**src/rtl/slg46620_cnt0_pkg.sv**
```systemverilog
// Shared types for the SLG46620 CNT0 counter/delay macrocell.
package slg46620_cnt0_pkg;

  localparam int unsigned DEFAULT_BIT_WIDTH = 14;

  typedef enum logic [1:0] {
    Both_Edge_Reset    = 2'd0,
    Falling_Edge_Reset = 2'd1,
    Rising_Edge_Reset  = 2'd2,
    High_level_Reset   = 2'd3
  } edge_sel_t;

  typedef enum logic [1:0] {
    CNT      = 2'd0,
    DLY      = 2'd1,
    ONE_SHOT = 2'd2,
    FSM      = 2'd3
  } func_sel_t;

  typedef enum logic {
    IDLE = 1'b0,
    RUN  = 1'b1
  } cnt0_state_t;

  // DLY and ONE_SHOT take their event from i_in; CNT and FSM from i_resetin.
  function automatic logic is_trigger_mode(input func_sel_t f);
    return (f == DLY) || (f == ONE_SHOT);
  endfunction

endpackage

```
**src/rtl/cnt0_edge_qual.sv**
```systemverilog
// Input sample flop plus rise/fall detection and event qualification for CNT0.
module cnt0_edge_qual
  import slg46620_cnt0_pkg::*;
(
  input  logic       i_clk,
  input  logic       i_reset,
  input  logic       i_sig,
  input  logic       i_trig_mode,
  input  logic [1:0] i_edge_select,
  output logic       o_event_c,
  output logic       o_abort_c
);

  logic s;
  logic rise;
  logic fall;

  always_ff @(posedge i_clk or posedge i_reset) begin
    if (i_reset) s <= 1'b0;
    else         s <= i_sig;
  end

  assign rise = i_sig & ~s;
  assign fall = ~i_sig & s;

  // Abort flags the opposite-polarity edge when only one polarity qualifies.
  always_comb begin
    o_event_c = 1'b0;
    o_abort_c = 1'b0;
    case (edge_sel_t'(i_edge_select))
      Both_Edge_Reset:    o_event_c = rise | fall;
      Falling_Edge_Reset: begin
        o_event_c = fall;
        o_abort_c = rise;
      end
      Rising_Edge_Reset:  begin
        o_event_c = rise;
        o_abort_c = fall;
      end
      High_level_Reset:   o_event_c = i_trig_mode ? (rise | fall) : i_sig;
      default:            ;
    endcase
  end

endmodule

```
**src/rtl/cnt0_sequencer.sv**
```systemverilog
// CNT0 mode sequencer: owns the counter register and runs CNT, DLY, ONE_SHOT or FSM.
module cnt0_sequencer
  import slg46620_cnt0_pkg::*;
#(
  parameter int unsigned BIT_WIDTH = DEFAULT_BIT_WIDTH
) (
  input  logic                 i_clk,
  input  logic                 i_reset,
  input  logic [1:0]           i_function_select,
  input  logic [1:0]           i_edge_select,
  input  logic [BIT_WIDTH-1:0] i_data,
  input  logic                 i_in,
  input  logic                 i_resetin,
  input  logic                 i_up,
  output logic [BIT_WIDTH-1:0] o_counter,
  output logic                 o_out,
  output logic                 o_busy
);

  func_sel_t            func_in;
  func_sel_t            func_q;
  func_sel_t            func_d;
  cnt0_state_t          state;
  cnt0_state_t          state_d;
  logic [BIT_WIDTH-1:0] cnt_d;
  logic [BIT_WIDTH-1:0] cnt_dec;
  logic [BIT_WIDTH-1:0] fsm_next;
  logic [BIT_WIDTH-1:0] fsm_term;
  logic                 cnt_zero;
  logic                 out_d;
  logic                 busy_d;
  logic                 target;
  logic                 target_d;
  logic                 trig_mode;
  logic                 active_in;
  logic                 func_chg;
  logic                 evt_c;
  logic                 abort_c;

  assign func_in   = func_sel_t'(i_function_select);
  assign trig_mode = is_trigger_mode(func_in);
  assign active_in = trig_mode ? i_in : i_resetin;
  assign func_chg  = (func_in != func_q);
  assign cnt_zero  = (o_counter == '0);
  assign cnt_dec   = o_counter - BIT_WIDTH'(1);

  cnt0_edge_qual u_edge_qual (
    .i_clk         (i_clk),
    .i_reset       (i_reset),
    .i_sig         (active_in),
    .i_trig_mode   (trig_mode),
    .i_edge_select (i_edge_select),
    .o_event_c     (evt_c),
    .o_abort_c     (abort_c)
  );

  // FSM-mode next count: reset event, hold, or saturating up/down step.
  always_comb begin
    fsm_term = i_up ? i_data : '0;
    fsm_next = o_counter;
    if (evt_c) begin
      fsm_next = '0;
    end else if (!i_in) begin
      if (i_up) begin
        if (o_counter < i_data) fsm_next = o_counter + BIT_WIDTH'(1);
      end else if (!cnt_zero) begin
        fsm_next = cnt_dec;
      end
    end
  end

  always_ff @(posedge i_clk or posedge i_reset) begin
    if (i_reset) begin
      state     <= IDLE;
      func_q    <= CNT;
      o_counter <= '0;
      o_out     <= 1'b0;
      o_busy    <= 1'b0;
      target    <= 1'b0;
    end else begin
      state     <= state_d;
      func_q    <= func_d;
      o_counter <= cnt_d;
      o_out     <= out_d;
      o_busy    <= busy_d;
      target    <= target_d;
    end
  end

  // Priority: function change, then event, then expiry, then count.
  always_comb begin
    state_d  = state;
    func_d   = func_q;
    cnt_d    = o_counter;
    out_d    = o_out;
    target_d = target;

    if (func_chg) begin
      state_d = IDLE;
      func_d  = func_in;
      out_d   = 1'b0;
      cnt_d   = (func_in == FSM) ? '0 : i_data;
    end else begin
      case (func_q)
        CNT: begin
          if ((state == IDLE) || evt_c) begin
            state_d = RUN;
            cnt_d   = i_data;
            out_d   = 1'b0;
          end else if (cnt_zero) begin
            cnt_d = i_data;
            out_d = 1'b1;
          end else begin
            cnt_d = cnt_dec;
            out_d = 1'b0;
          end
        end
        DLY: begin
          if (evt_c) begin
            state_d  = RUN;
            cnt_d    = i_data;
            target_d = i_in;
          end else if (state == RUN) begin
            if (abort_c) begin
              state_d = IDLE;
              out_d   = i_in;
            end else if (cnt_zero) begin
              state_d = IDLE;
              out_d   = target;
            end else begin
              cnt_d = cnt_dec;
            end
          end
        end
        ONE_SHOT: begin
          if (state == IDLE) begin
            if (evt_c) begin
              state_d = RUN;
              cnt_d   = i_data;
              out_d   = 1'b1;
            end
          end else if (cnt_zero) begin
            state_d = IDLE;
            out_d   = 1'b0;
          end else begin
            cnt_d = cnt_dec;
          end
        end
        FSM: begin
          if (state == IDLE) begin
            state_d = RUN;
            cnt_d   = '0;
            out_d   = 1'b0;
          end else begin
            cnt_d = fsm_next;
            out_d = (fsm_next == fsm_term);
          end
        end
        default: ;
      endcase
    end

    busy_d = (state_d == RUN) && is_trigger_mode(func_d);
  end

endmodule

```
**config.mk**
```make
export PLATFORM = asap7
export DESIGN_NAME = cnt0_sequencer
export DESIGN_NICKNAME = d
export VERILOG_FILES = /design/src/rtl/slg46620_cnt0_pkg.sv /design/src/rtl/cnt0_edge_qual.sv /design/src/rtl/cnt0_sequencer.sv
export SDC_FILE = /design/constraint.sdc
export NUM_CORES = 1
export LEC_CHECK = 0
export BUFFER_PORTS_ARGS = -buffer_cell BUFx2_ASAP7_75t_R
export CAP_MARGIN = 20
export CORE_MARGIN = 3
export CORE_UTILIZATION = 40
export CORNER = TC
export CTS_CLUSTER_DIAMETER = 50
export CTS_CLUSTER_SIZE = 10
export DETAILED_ROUTE_END_ITERATION = 7
export SLEW_MARGIN = 15
export SYNTH_ARGS = -nofsm -noshare
export SYNTH_HDL_FRONTEND = slang
export SYNTH_HIERARCHICAL = 1
export SYNTH_MINIMUM_KEEP_SIZE = 0
export SYNTH_SLANG_ARGS = --single-unit
```
**constraint.sdc**
```tcl
# times in ps, capacitances in fF
create_clock -name i_clk -period 1070 [get_ports i_clk]
set_clock_uncertainty 10 [all_clocks]
set_input_delay 53.5 -clock i_clk [delete_from_list [all_inputs] [get_ports i_clk]]
set_output_delay 53.5 -clock i_clk [all_outputs]
set_load 1 [all_outputs]
```
==> flow_metrics.tcl <==
set metrics [dict create \
    fin_util_pct 44.3 \
    relSlewSlack_pct 37.7 \
    io_pins 39 \
    r2r_cells 11 \
    postCtsSetupBuffers 0 \
    cap_violations 0 \
    syn_avg_cell_area_sq_um 0.110 \
    grt_max_degree 28 \
    crit_slowest_cell "DFFASRHQNx1" \
    async_flop_share_pct 100 \
    pwr_density_cell_mw_per_mm2 2580 \
    dr.pass1.iters 5 \
    initial_utilization_pct 41.8 \
    fin_crit_sh_pct 53.4 \
    finalMaxSlewViolations 0 \
    wl_m2_um 584 \
    setup_slack_ps 499 \
    crit_arrival_ps 602 \
    ys_types 44 \
    nNetsFinal 527 \
    synth_area_leader_cell "DFFASRHQNx1" \
    grt_pass1_vias 4202 \
    path_buf_inv 0 \
    die_y_um 17.5 \
    syn2layout_area_growth_pct 5.86 \
    status "complete, no violations" \
    max_stage_delay_ps 101 \
    core_sq_um 127 \
    postRouteWirelength_mm 1.62 \
    path_common_cell "AND5x1" \
    grt_pass1_wl_mm 2.37 \
    rows 41 \
    yosysTopAreaCellShare_pct 14.9 \
    h-tree-depth 1 \
    reg2reg_slack_ps 499 \
    dpl.hpwl_mm 1.15 \
    synth_common_cells "76 x AO21x1, 38 x INVx1, 37 x AND2x2" \
    ant_nets 0 \
    crit_type "reg2reg" \
    synthCells 483 \
    dp_worst_setup_slack_ps 466 \
    rr_startpoint "o_counter[0]$_DFFE_PP0P_" \
    synth-main-ff-cell "DFFASRHQNx1" \
    drtIter0Drc 162 \
    cp_max_fo 13 \
    ir_drop_v 0.000697 \
    io_buffers 38 \
    r2r_end "o_out$_DFFE_PP0P_" \
    yosysMostFrequentCell "AO21x1" \
    root_buffer "BUFx4" \
    crit_family "simple AND/OR/NAND/NOR gates" \
    worstMarginPinSlew_ps 199 \
    chipWidth_um 17.5 \
    detailroute.via_count 4992 \
    m3_length_um 769 \
    finalSetupViolCount 0 \
    die-area_sq_um 308 \
    min_period_ps 571 \
    grt_overflow_total 0 \
    path_clk_slew_ps 30 \
    cts_tree "done" \
    drc 0 \
    drive_gt1_share_pct 33.4 \
    grt_setup_unrepaired "no" \
    wl_per_cell_um 2.77 \
    clk_latency_ps 57 \
    cts_buffer_depth 2 \
    hold_violations 0 \
    numCtsBuffers 3 \
    grt.total_usage_pct 6.09 \
    post_cts_resize_count 0 \
    cp.depth 11 \
    path_cells "AND4x1, AND4x1, NOR2x1, NAND2x1, OA31x2, OA211x2, AND5x1, AO21x1, AND5x1, AND5x1, OA211x2" \
    worstSetupEndpointType "register" \
    hold_class "in2reg" \
    crit_start "o_counter[0]$_DFFE_PP0P_" \
    tns_ps 0 \
    p_leak_uw 0.0396 \
    crit_required_ps 1101 \
    synth-seq-area-share_pct 14.9 \
    fin_area_sq_um 56.4 \
    syn_area_sq_um 53.3 \
    yosysWarnings 33 \
    startpoint_type "register" \
    ys_ff_latch 21 \
    max_freq_mhz 1750 \
    place.gp.congestion 0.603 \
    dr_wl_m4_um 221 \
    endpoint "o_out$_DFFE_PP0P_" \
    n_antenna_cell 0 \
    synthTopCellsByArea "DFFASRHQNx1 15%, AO21x1 12%, XNOR2x2 6.3%" \
    cts_sinks 21 \
    routed_via_density 8.53 \
    post_dp_cell_area_sq_um 55.6 \
]
## how the worst min path moves through the flow
stage	slack [ps]	cells past startpoint	startpoint	endpoint
final	6	2	i_function_select[1]	func_q[1]$_DFF_PP0_
after global routing	5	2	i_function_select[1]	func_q[1]$_DFF_PP0_
after CTS	6	2	i_function_select[1]	func_q[1]$_DFF_PP0_
after detailed placement	45	2	i_reset	u_edge_qual/s$_DFF_PP0_
after global placement	45	2	i_reset	u_edge_qual/s$_DFF_PP0_
after floorplan	26	1	i_reset	u_edge_qual/s$_DFF_PP0_
## sequential cells by signal, summed over array words and instances (netlist names)
register,flops
o_counter,14
func_q,2
o_busy,1
o_out,1
state,1
target,1
u_edge_qual/s,1
## power by group
group / switching (uW) / leakage (uW) / internal [uW]
sequential: 10.6 / 0.00361 / 24.2
combinational: 46.0 / 0.0353 / 46.5
clock: 8.96 / 0.000665 / 9.03
## logic make-up (layout without fill, tap and decap cells)
group           count (synthesis)  after routing  share of synthesized area (%)
other cells                     2             21                          0.164
compound gates                170            170                           35.5
fa+ha+maj                       3              3                          0.739
flops                          21             21                           14.9
buf+inv                        84             85                           10.1
xor+xnor                       28             28                           8.54
simple gates                  175            175                           30.0
## through the flow
stage	instances	hold WS, ps	power (uW)
final	585	6.07	145
after global routing	585	4.77	151
after CTS	585	5.89	145
after detailed placement	577	44.9	127
after global placement	577	45.1	126
after floorplan	502	25.9	116
## final cells by class
| class | count | area [sq um] |
|---|---|---|
| fill | 710 | 70.9 |
| multi-input combinational | 376 | 39.8 |
| sequential | 21 | 7.96 |
| timing repair buffer | 42 | 3.06 |
| tap | 82 | 2.39 |
| inverter | 39 | 1.72 |
| tie | 21 | 0.919 |
| clock buffer | 4 | 0.510 |
## timing repair
item                       CTS  global route
hold endpoints to repair     3             0
setup endpoints to repair    0             0
hold buffers                 4             0
## cell usage in the layout, fill, tap and decap left out, drive strengths merged, types with 2 or more instances in the layout
master,Yosys,layout
AND2,37,37
AND3,29,29
AND4,12,12
AND5,7,7
AO21,76,76
AO221,23,23
AO31,2,2
AO32,10,10
AOI21,7,7
AOI211,2,2
AOI22,4,4
BUF,45,46
DFFASRHQN,21,21
INV,39,39
MAJ,3,3
NAND2,22,22
NOR2,17,17
OA21,20,20
OA211,10,10
OA22,3,3
OAI21,7,7
OR2,15,15
OR3,29,29
OR4,3,3
OR5,2,2
TIEHI,2,21
XNOR2,25,25
XOR2,3,3
## routing by layer
metal / vias up / track usage [%]
M1: 1763 / -
M2: 2728 / 14.1
M3: 449 / 12.3
M4: 50 / 1.77
M5: 2 / 1.16
M6: 0 / 0
M7: - / 0
Note: power is estimated with default switching activity, not from simulation.
